## src/rtl/alu_share_ctrl_pkg.sv

```systemverilog
// Shared definitions for the ALU-sharing controller: control codes, FSM state, op classifiers.
package alu_pkg;

  localparam logic [3:0] ALU_AND  = 4'b0000;
  localparam logic [3:0] ALU_OR   = 4'b0001;
  localparam logic [3:0] ALU_ADD  = 4'b0010;
  localparam logic [3:0] ALU_SLL  = 4'b0011;
  localparam logic [3:0] ALU_SLT  = 4'b0100;
  localparam logic [3:0] ALU_SLTU = 4'b0101;
  localparam logic [3:0] ALU_SUB  = 4'b0110;
  localparam logic [3:0] ALU_XOR  = 4'b0111;
  localparam logic [3:0] ALU_SRL  = 4'b1000;
  localparam logic [3:0] ALU_SRA  = 4'b1010;

  // Code driven onto the shared ALU whenever no legal request owns it
  localparam logic [3:0] ALU_CTRL_IDLE = ALU_ADD;

  typedef enum logic {
    ST_IDLE = 1'b0,
    ST_RESP = 1'b1
  } state_t;

  function automatic logic is_legal_op(input logic [3:0] op);
    case (op)
      ALU_AND, ALU_OR, ALU_ADD, ALU_SUB, ALU_SLL,
      ALU_SLT, ALU_SLTU, ALU_XOR, ALU_SRL, ALU_SRA: is_legal_op = 1'b1;
      default:                                      is_legal_op = 1'b0;
    endcase
  endfunction

  function automatic logic is_shift_op(input logic [3:0] op);
    is_shift_op = (op == ALU_SLL) || (op == ALU_SRL) || (op == ALU_SRA);
  endfunction

endpackage

```

## src/rtl/alu_share_ctrl_rr_arb2.sv

```systemverilog
// Two-way round-robin arbiter: ptr selects the winner only when both requesters are valid.
module rr_arb2 (
  input  logic valid0,
  input  logic valid1,
  input  logic ptr,
  input  logic adv,
  output logic gnt,
  output logic gnt_vld,
  output logic ptr_nxt
);

  always_comb begin
    gnt_vld = valid0 | valid1;
    gnt     = (valid0 && valid1) ? ptr : valid1;
    // Priority flips to the loser only when a grant is actually taken
    ptr_nxt = (adv && gnt_vld) ? ~gnt : ptr;
  end

endmodule

```

## src/rtl/alu_share_ctrl.sv

```systemverilog
// Time-shares one combinational ALU between two requesters with a single response slot.
// Optional ALU_SHARE_BYPASS_EN: a draining slot accepts a new request on the same edge.
module alu_share_ctrl
  import alu_pkg::*;
#(
  parameter int XLEN    = 64,
  parameter int SHAMT_W = 6
) (
  input  logic            clk,
  input  logic            rst_n,
  input  logic            req0_valid,
  output logic            req0_ready,
  input  logic [3:0]      req0_op,
  input  logic [XLEN-1:0] req0_a,
  input  logic [XLEN-1:0] req0_b,
  input  logic            req1_valid,
  output logic            req1_ready,
  input  logic [3:0]      req1_op,
  input  logic [XLEN-1:0] req1_a,
  input  logic [XLEN-1:0] req1_b,
  output logic            rsp0_valid,
  input  logic            rsp0_ready,
  output logic [XLEN-1:0] rsp0_y,
  output logic            rsp0_zero,
  output logic            rsp0_err,
  output logic            rsp1_valid,
  input  logic            rsp1_ready,
  output logic [XLEN-1:0] rsp1_y,
  output logic            rsp1_zero,
  output logic            rsp1_err,
  output logic [3:0]      alu_ctrl,
  output logic [XLEN-1:0] alu_a,
  output logic [XLEN-1:0] alu_b,
  input  logic [XLEN-1:0] alu_y,
  input  logic            alu_zero
);

  state_t          state, state_nxt;
  logic            ptr, ptr_nxt;
  logic            gnt, gnt_vld;
  logic            slot_open, accept, rsp_take;
  logic [3:0]      sel_op;
  logic [XLEN-1:0] sel_a, sel_b;
  logic            sel_legal;

  logic [XLEN-1:0] y_p1;
  logic            zero_p1, err_p1, owner_p1;

  assign rsp_take = (state == ST_RESP) && (owner_p1 ? rsp1_ready : rsp0_ready);

`ifdef ALU_SHARE_BYPASS_EN
  assign slot_open = (state == ST_IDLE) || rsp_take;
`else
  assign slot_open = (state == ST_IDLE);
`endif

  rr_arb2 u_arb (
    .valid0  (req0_valid),
    .valid1  (req1_valid),
    .ptr     (ptr),
    .adv     (slot_open),
    .gnt     (gnt),
    .gnt_vld (gnt_vld),
    .ptr_nxt (ptr_nxt)
  );

  assign accept     = slot_open && gnt_vld;
  assign req0_ready = accept && !gnt;
  assign req1_ready = accept && gnt;

  assign sel_op    = gnt ? req1_op : req0_op;
  assign sel_a     = gnt ? req1_a  : req0_a;
  assign sel_b     = gnt ? req1_b  : req0_b;
  assign sel_legal = is_legal_op(sel_op);

  // Stage p0: drive the shared ALU only for a legal accepted op
  always_comb begin
    alu_ctrl = ALU_CTRL_IDLE;
    alu_a    = '0;
    alu_b    = '0;
    if (accept && sel_legal) begin
      alu_ctrl = sel_op;
      alu_a    = sel_a;
      alu_b    = is_shift_op(sel_op) ? XLEN'(sel_b[SHAMT_W-1:0]) : sel_b;
    end
  end

  always_comb begin
    state_nxt = state;
    case (state)
      ST_IDLE: if (accept) state_nxt = ST_RESP;
      ST_RESP: if (rsp_take) state_nxt = accept ? ST_RESP : ST_IDLE;
      default: state_nxt = ST_IDLE;
    endcase
  end

  // Stage p1: response slot captured at the accept edge
  always_ff @(posedge clk or negedge rst_n) begin
    if (!rst_n) begin
      state    <= ST_IDLE;
      ptr      <= 1'b0;
      y_p1     <= '0;
      zero_p1  <= 1'b0;
      err_p1   <= 1'b0;
      owner_p1 <= 1'b0;
    end else begin
      state <= state_nxt;
      ptr   <= ptr_nxt;
      if (accept) begin
        y_p1     <= sel_legal ? alu_y : '0;
        zero_p1  <= sel_legal && alu_zero;
        err_p1   <= !sel_legal;
        owner_p1 <= gnt;
      end
    end
  end

  assign rsp0_valid = (state == ST_RESP) && !owner_p1;
  assign rsp1_valid = (state == ST_RESP) && owner_p1;
  assign rsp0_y     = rsp0_valid ? y_p1 : '0;
  assign rsp0_zero  = rsp0_valid && zero_p1;
  assign rsp0_err   = rsp0_valid && err_p1;
  assign rsp1_y     = rsp1_valid ? y_p1 : '0;
  assign rsp1_zero  = rsp1_valid && zero_p1;
  assign rsp1_err   = rsp1_valid && err_p1;

endmodule

```

## config.mk

```make
export PLATFORM = asap7
export DESIGN_NAME = alu_share_ctrl
export DESIGN_NICKNAME = d
export VERILOG_FILES = /design/src/rtl/alu_share_ctrl_pkg.sv /design/src/rtl/alu_share_ctrl_rr_arb2.sv /design/src/rtl/alu_share_ctrl.sv
export SDC_FILE = /design/constraint.sdc
export NUM_CORES = 1
export LEC_CHECK = 0
export BUFFER_PORTS_ARGS = -buffer_cell BUFx3_ASAP7_75t_R
export CORE_AREA = 1 1 19.9 20.1
export CORNER = BC
export DETAILED_ROUTE_END_ITERATION = 16
export DIE_AREA = 0 0 20.9 21.1
export PLACE_DENSITY = 0.66
export SLEW_MARGIN = 20
export SYNTH_ARGS = -nofsm -noshare
export SYNTH_HDL_FRONTEND = slang
export SYNTH_SLANG_ARGS = --single-unit
```

## constraint.sdc

```tcl
# times in ps, capacitances in fF
create_clock -name clk -period 680 [get_ports clk]
set_clock_uncertainty 10 [all_clocks]
set_input_delay 136 -clock clk [delete_from_list [all_inputs] [get_ports clk]]
set_output_delay 136 -clock clk [all_outputs]
set_load 5 [all_outputs]
```

==> flow_summary_export.csv, run 1 <==
group,metric,value,unit
synth,yosysMostFrequentCell,"AND3x1",
timing,slew_violations,0,
global_route,grt_overflow,0,
synth,synth_area_leaders,"DFFASRHQNx1 27%, AND3x1 24%, AO21x1 12%",
pwr,max-vdd-ir-drop,2.84,mV
setup_path,startpoint_type,"input pin",
timing,worst_pin_slew,269,ps
final_layout,instances_no_fill,1599,
outcome,run_status,"finished clean",
clock_tree,clockBufferDepth,2,
clock_tree,htree_num_levels,3,
hold_path,hold_path_class,"reg -> reg",
floorplan,pin_count,603,
placed_design,hpwl,3270,µm
pwr,switching_share,47.6,%
final_layout,drive_gt1_share,52.8,%
synth,synthCells,862,
pwr,power_density,10400,nW/µm²
setup_path,crit_type,"in -> out",
synth,seq_area_frac_synth,27.5,%
route,vias_per_cell,6.87,
timing,period_share,86.2,%
route,drtIter0Drc,202,
floorplan,die_w,20.9,µm
clock_tree,clock_latency,46,ps
floorplan,fp-row-count,70,
global_route,grt_pass1_wl,5970,µm
placed_design,gp_congestion,0.636,
final_layout,diodes,0,
placed_design,dpl.cell_count,1583,
synth,synth_top_flop_cell,"DFFASRHQNx1",
pwr,p_comb_share,71.6,%
route,vias,11000,
final_layout,fillers,1896,
timing,rsz0062_at_grt,"false",
synth,synth_commonest_cells,"256 x AND3x1, 132 x AO21x1, 85 x BUFx2",
setup_path,cp-end-kind,"output port",
route,totalWireLength,4120,µm
floorplan,start_util,26.7,%
clock_tree,clockRootBuffer,"BUFx4",
setup_path,startpoint,"req0_valid",
setup_path,required,534,ps
floorplan,core-area,356,µm²
setup_path,crit_slowest_cell,"NAND2x2",
route,drt-pass1-iter-count,4,
clock_tree,clk_pin_slew,16,ps
synth,synthArstFlopShare,100,%
synth,syn_avg_cell_area,0.110,µm²
job,maxCapViolCount,0,
placed_design,portBuffers,602,
final_layout,area_growth,58.4,%
route,antenna_left,0,
route,drc_errors,0,
setup_path,worstPathArrival,440,ps
pwr,switching_power,746,µW
final_layout,nNetsFinal,1790,
synth,synth.largest_area_cell,"DFFASRHQNx1",
clock_tree,cts_resized,0,
synth,synth_area,95.2,µm²
route,routedWlPerCell,2.58,µm
global_route,grt_usage,10.7,%
timing,hold_viol,0,
floorplan,dieHeight,21.1,µm
synth,synth_top_area_share,27.5,%
floorplan,die-area,441,µm²
timing,setup_viol,0,
timing,slew-limit-headroom,15.8,%
clock_tree,hold_buffers,0,
clock_tree,cts_tree,"built",
timing,min_period,586,ps
setup_path,path_cells,"BUFx3 > NAND2x2 > NAND2x2 > BUFx6f > AO21x1 > AND2x2 > BUFx3",
setup_path,cp_max_fo,122,
synth,synth.distinct_cells,22,
pwr,leakagePower,94.8,nW
hold_path,min-delay-start,"err_p1$_DFFE_PN0P_",
global_route,grt_max_degree,123,
clock_tree,cts_inserted_buffers,9,
setup_path,ff2ff_setup_slack,276,ps
pwr,power_frac_seq,20.8,%
clock_tree,cts_setup_buffers,0,
pwr,p_clk_share,7.7,%
setup_path,critPathMaxStageDelay,54,ps
timing,setup_tns,0,ps
timing,fmax,1.71,GHz
setup_path,rr_startpoint,"ptr$_DFFE_PN0P_",
clock_tree,clock_sinks,69,
global_route,grt_pass1_vias,10400,
pwr,p_int,822,µW
synth,synth_seq_cells,69,
synth,synth_warnings,1,
per-stage QoR:
stage	area [µm²]	worst slack, ps	hold WS, ps	power, mW	utilization (%)
5_1_grt	151	92.1	40.6	1.62	42.3
3_5_place_dp	149	116	38.7	1.45	41.7
6_report	151	94.1	38.1	1.57	42.3
3_3_place_gp	149	123	37.7	1.44	41.7
2_1_floorplan	98.1	271	33.4	1.12	-
4_1_cts	150	116	39.2	1.57	42.2
layout make-up:
type	count	area (µm²)	area share, %
Multi-Input combinational cell	617	58.2	38.6
Timing Repair Buffer	614	54.1	35.9
Sequential cell	69	26.2	17.3
Tap cell	140	4.08	2.71
Inverter	75	3.28	2.18
Tie cell	69	3.02	2.00
Clock buffer	13	1.74	1.15
Clock inverter	2	0.160	0.106
path summary, 6_finish.rpt:
check	cells past startpoint	endpoint
setup / recovery	7	alu_a[55]
hold / removal	1	err_p1$_DFFE_PN0P_
setup reg to reg	6	y_p1[34]$_DFFE_PN0P_
hold reg to reg	1	err_p1$_DFFE_PN0P_
max in group asynchronous	1	y_p1[47]$_DFFE_PN0P_
min in group asynchronous	1	y_p1[60]$_DFFE_PN0P_
metal layers:
| layer | GRT usage [%] | wire length (µm) |
|---|---|---|
| M2 | 20.9 | 1280 |
| M3 | 18.4 | 1680 |
| M4 | 7.45 | 743 |
| M5 | 6.66 | 420 |
| M6 | 0 | 0 |
| M7 | 0 | 0 |
state kept, by name, indices dropped and copies added (netlist names):
register	flops
ptr	1
err_p1	1
state	1
y_p1	64
owner_p1	1
zero_p1	1
power by group through the flow:
stage / clock, mW / combinational [mW] / sequential, mW
after floorplan: 0 / 0.799 / 0.324
after global placement: 0 / 1.12 / 0.329
after detailed placement: 0 / 1.12 / 0.330
after CTS: 0.122 / 1.12 / 0.326
after global routing: 0.127 / 1.16 / 0.331
final: 0.120 / 1.12 / 0.326
cells in the final DEF (no fill, tap or decap), types with 7 or more instances in the layout:
cell and instances:
INVx1 75, BUFx3 610, BUFx4 9, AO22x1 7
AND3x1 256, AO22x2 58, NOR2x1 68, DFFASRHQNx1 69
AND2x2 74, TIEHIx1 69, AO21x1 132
logic make-up after synthesis:
| group | share of synthesized area [%] |
|---|---|
| simple gates | 37.4 |
| flops | 27.5 |
| compound gates | 23.7 |
| buf+inv | 11.3 |
| other cells | 0.0460 |
critical path, delay by kind of cell:
family / cells / cell delay [ps]
buf+inv: 3 / 65
simple gates: 3 / 110
compound gates: 1 / 43
(Power assumes the default switching activity.)
==> inputs of run 2 (changes only) <==
--- a/config.mk
+++ b/config.mk
@@ -6,5 +6,5 @@
 export NUM_CORES = 1
 export LEC_CHECK = 0
-export BUFFER_PORTS_ARGS = -buffer_cell BUFx3_ASAP7_75t_R
+export BUFFER_PORTS_ARGS = -buffer_cell BUFx2_ASAP7_75t_R
 export CORE_AREA = 1 1 19.9 20.1
 export CORNER = BC
--- a/constraint.sdc
+++ b/constraint.sdc
@@ -4,3 +4,3 @@
 set_input_delay 136 -clock clk [delete_from_list [all_inputs] [get_ports clk]]
 set_output_delay 136 -clock clk [all_outputs]
-set_load 5 [all_outputs]
+set_load 1 [all_outputs]
==> run 2 against run 1 <==
  * Utilization down 2.4 points
  * Combinational power down 25%
  * Die area unchanged
  * First-iteration DRC count up 8.9%
  * Wire length down 3.0%
  * Cell area down 5.8%
  * Largest power group unchanged
  * Sequential share of layout area up 1.1 points
  * Sequential cell count unchanged
  * Critical endpoint is now alu_a[41]
  * Worst setup slack better by 23 ps
  * Via count about the same
  * Critical path depth unchanged
  * Clock power down 7%
==> flow_summary_export.csv, run 2 (synthesis results as in run 1) <==
group,metric,value,unit
pwr,leakagePower,79.7,nW
clock_tree,clockBufferDepth,2,
setup_path,cp_max_fo,88,
final_layout,drive_gt1_share,52.8,%
timing,min_period,563,ps
global_route,use_m2,20.7,%
placed_design,portBuffers,602,
route,drc_errors,0,
timing,worst_pin_slew,308,ps
timing,slew_violations,0,
global_route,grt_pass1_wl,5840,µm
clock_tree,cts_resized,0,
global_route,top_usage_layer,"M2",
pwr,power_density,8990,nW/µm²
final_layout,nNetsFinal,1791,
floorplan,core-area,356,µm²
global_route,grt_overflow,0,
route,totalWireLength,4000,µm
global_route,grt_usage,10.4,%
clock_tree,cts_inserted_buffers,9,
setup_path,critical_path.top_delay_family,"simple AND/OR/NAND/NOR gates",
setup_path,cp_num_buf_inv,3,
global_route,use_m4,7.07,%
timing,period_share,82.8,%
job,maxCapViolCount,0,
placed_design,placed_area,140,µm²
final_layout,final_cell_mix,"607 x BUFx2, 256 x AND3x1, 132 x AO21x1",
timing,whs,37.8,ps
clock_tree,clk_pin_slew,16,ps
route,drt-pass1-iter-count,4,
floorplan,dieHeight,21.1,µm
hold_path,hold_path_class,"reg -> reg",
setup_path,required,534,ps
placed_design,hpwl,3180,µm
timing,fmax,1.78,GHz
floorplan,die_w,20.9,µm
clock_tree,clockRootBuffer,"BUFx4",
final_layout,largest_reg_flops,64,
route,routedWlPerCell,2.50,µm
final_layout,fin_area,142,µm²
global_route,grt_pass1_vias,10500,
final_layout,final_common_cell,"BUFx2",
clock_tree,clock_sinks,69,
timing,setup_tns,0,ps
route,drtIter0Drc,220,
final_layout,diodes,0,
clock_tree,hold_buffers,0,
clock_tree,clock_latency,47,ps
route,antenna_left,0,
outcome,run_status,"finished clean",
floorplan,pin_count,603,
floorplan,fp-row-count,70,
global_route,grt_max_degree,121,
clock_tree,cts_setup_buffers,0,
timing,rsz0062_at_grt,"false",
setup_path,cp-end-kind,"output port",
route,vias,11000,
placed_design,gp_congestion,0.642,
setup_path,critPathMaxStageDelay,44,ps
setup_path,startpoint_type,"input pin",
floorplan,start_util,26.7,%
global_route,m3_usage,17.6,%
pwr,max-vdd-ir-drop,3.57,mV
setup_path,path_cells,"BUFx2 > NAND2x2 > NAND2x2 > BUFx6f > AO21x1 > AND2x2 > BUFx2",
floorplan,die-area,441,µm²
timing,hold_viol,0,
setup_path,crit_slowest_cell,"NAND2x2",
final_layout,regMostFlops,"y_p1",
timing,slew-limit-headroom,3.81,%
route,vias_per_cell,6.86,
setup_path,crit_type,"in -> out",
clock_tree,htree_num_levels,3,
setup_path,worstPathArrival,417,ps
timing,setup_viol,0,
clock_tree,cts_tree,"built",
final_layout,area_growth,49.3,%
==> run 2: layer usage <==
layer / vias up / wire [µm] / share of wire (%)
M4: 338 / 733 / 18
M1: 4074 / - / -
M7: - / 0 / 0
M6: 4 / 0 / 0
M3: 1103 / 1590 / 40
M2: 5456 / 1240 / 31
M5: 4 / 433 / 11
==> run 2: path summary, 6_finish.rpt <==
check	startpoint	end	slack, ps	cells after the start
max	req0_valid	alu_a[41]	117	7
min	err_p1$_DFFE_PN0P_	err_p1$_DFFE_PN0P_	38	1
max reg2reg	ptr$_DFFE_PN0P_	y_p1[11]$_DFFE_PN0P_	309	5
min reg2reg	err_p1$_DFFE_PN0P_	err_p1$_DFFE_PN0P_	38	1
max in group asynchronous	rst_n	y_p1[53]$_DFFE_PN0P_	476	2
min in group asynchronous	rst_n	y_p1[54]$_DFFE_PN0P_	87	1
==> run 2: through the flow <==
step	util, %	power, mW	std cells	setup WS, ps
3_3_place_gp	39.3	1.16	1584	143
3_5_place_dp	39.3	1.16	1584	142
4_1_cts	39.8	1.27	1600	137
5_1_grt	39.9	1.32	1601	122
6_report	39.9	1.28	1601	117
2_1_floorplan	-	0.915	930	277
==> run 2: cell type report <==
cell class | count | area [µm²]
inverter | 75 | 3.28
timing repair buffer | 615 | 45.5
clock buffer | 16 | 1.75
sequential | 69 | 26.2
tie | 69 | 3.02
multi-input combinational | 617 | 58.2
fill | 1900 | 214
tap | 140 | 4.08
==> run 2: report_power, final <==
part | leakage, nW | internal, mW | switching [mW]
sequential | 7.70 | 0.264 | 0.0628
clock | 1.36 | 0.0605 | 0.0517
combinational | 70.6 | 0.419 | 0.419
total | 79.7 | 0.743 | 0.534
==> run 2: worst register-to-register path: stages, from the launching register on <==
cell,delay [ps]
DFFASRHQNx1,55
NAND2x2,47
NAND2x2,49
OA211x2,63
BUFx3,62
AO22x2,78
==> inputs of run 3 (changes only) <==
- CORE_AREA: 1 1 19.9 20.1 -> 1 1 19.7 19.9
- DIE_AREA: 0 0 20.9 21.1 -> 0 0 20.7 20.9
- PLACE_DENSITY: 0.66 -> 0.67
- clock period: 680 -> 580 ps (I/O delays scaled with it)
==> run 3 against run 2 <==
  * Final cell count is essentially flat
  * Global-route usage grew 0.080 points
  * Register-to-register slack is essentially flat
  * Hold slack got worse by 1.1 ps
  * Non-clock buffer count grew 2
  * Die area down 1.9%
  * Worst setup slack worse by 10 ps
  * First-iteration DRC count grew 5.0%
  * Critical endpoint is now alu_a[36]
==> flow_summary_export.csv, run 3 (synthesis results as in run 1) <==
group,metric,value,unit
timing,hold_viol,0,
timing,worst_pin_slew,298,ps
placed_design,portBuffers,602,
pwr,leakagePower,79.8,nW
clock_tree,hold_buffers,0,
placed_design,hpwl,3190,µm
setup_path,cp_max_fo,98,
job,maxCapViolCount,0,
timing,slew-limit-headroom,6.74,%
route,totalWireLength,4000,µm
final_layout,final_cell_mix,"602 x BUFx2, 256 x AND3x1, 132 x AO21x1",
global_route,grt_overflow,0,
global_route,grt_pass1_vias,10200,
setup_path,crit_type,"in -> out",
final_layout,diodes,0,
final_layout,largest_reg_flops,64,
timing,slew_violations,0,
timing,min_period,473,ps
final_layout,area_growth,49.3,%
placed_design,gp_congestion,0.635,
floorplan,core-area,347,µm²
global_route,grt_pass1_wl,5770,µm
hold_path,hold_path_class,"reg -> reg",
clock_tree,cts_tree,"built",
timing,whs,36.8,ps
final_layout,drive_gt1_share,52.9,%
route,routedWlPerCell,2.50,µm
timing,period_share,81.6,%
timing,setup_viol,0,
final_layout,nNetsFinal,1793,
floorplan,die_w,20.7,µm
floorplan,die-area,433,µm²
global_route,grt_usage,10.5,%
clock_tree,clock_latency,47,ps
clock_tree,clk_pin_slew,18,ps
clock_tree,htree_num_levels,3,
route,drt-pass1-iter-count,4,
timing,fmax,2.11,GHz
setup_path,ff2ff_setup_slack,310,ps
floorplan,dieHeight,20.9,µm
clock_tree,clockRootBuffer,"BUFx4",
floorplan,fp-row-count,69,
timing,rsz0062_at_grt,"false",
final_layout,final_common_cell,"BUFx2",
route,drtIter0Drc,231,
floorplan,start_util,27.4,%
clock_tree,cts_setup_buffers,0,
pwr,max-vdd-ir-drop,3.01,mV
pwr,power_density,10600,nW/µm²
final_layout,fin_area,142,µm²
route,vias,11000,
clock_tree,cts_resized,0,
route,antenna_left,0,
final_layout,regMostFlops,"y_p1",
clock_tree,clock_sinks,69,
placed_design,placed_area,140,µm²
route,vias_per_cell,6.88,
setup_path,worstPathArrival,347,ps
final_layout,fillers,1823,
timing,setup_tns,0,ps
setup_path,required,454,ps
outcome,run_status,"finished clean",
setup_path,cp-end-kind,"output port",
clock_tree,clockBufferDepth,2,
setup_path,startpoint_type,"input pin",
clock_tree,cts_inserted_buffers,9,
global_route,grt_max_degree,99,
floorplan,pin_count,603,
route,drc_errors,0,
## run 3: path summary, 6_finish.rpt
check / startpoint / endpoint / depth (start not counted)
setup / recovery: req1_valid / alu_a[36] / 6
hold reg to reg: err_p1$_DFFE_PN0P_ / err_p1$_DFFE_PN0P_ / 1
max in group asynchronous: rst_n / y_p1[47]$_DFFE_PN0P_ / 1
hold / removal: err_p1$_DFFE_PN0P_ / err_p1$_DFFE_PN0P_ / 1
setup reg to reg: ptr$_DFFE_PN0P_ / y_p1[45]$_DFFE_PN0P_ / 5
min in group asynchronous: rst_n / y_p1[3]$_DFFE_PN0P_ / 1
## run 3: worst max-delay path: stages
cell,delay [ps]
BUFx2,23
BUFx6f,25
AND3x1,43
AO21x1,16
AND2x2,17
BUFx2,13
## run 3: layout make-up
type                       instances  area (µm²)  share of cell area, %
multi-input combinational        617        58.2                   41.0
inverter                          75        3.28                   2.31
tie                               69        3.02                   2.12
clock inverter                     2       0.160                  0.113
clock buffer                      13        1.74                   1.22
tap                              138        4.02                   2.83
timing repair buffer             617        45.5                   32.0
sequential                        69        26.2                   18.4
## run 3: through the flow
stage	util, %	std cells	total power, mW	setup slack, ps
2_1_floorplan	-	930	1.07	217
3_3_place_gp	40.4	1585	1.36	138
3_5_place_dp	40.4	1585	1.36	133
4_1_cts	40.9	1600	1.51	133
5_1_grt	40.9	1600	1.56	119
6_report	40.9	1600	1.51	107
## run 3: power by group
group / total [mW] / internal [mW] / switching, mW / leakage (nW)
combinational: 0.981 / 0.489 / 0.492 / 70.6
sequential: 0.382 / 0.309 / 0.0731 / 7.70
clock: 0.143 / 0.0774 / 0.0655 / 1.56
## run 3: metal layers
layer  GRT usage [%]  share of wire (%)  wire length (µm)
M5              6.26                 10               409
M6                 0                  0                 0
M7                 0                  0                 0
M2              21.0                 31              1250
M3              17.7                 40              1580
M4              7.73                 19               748
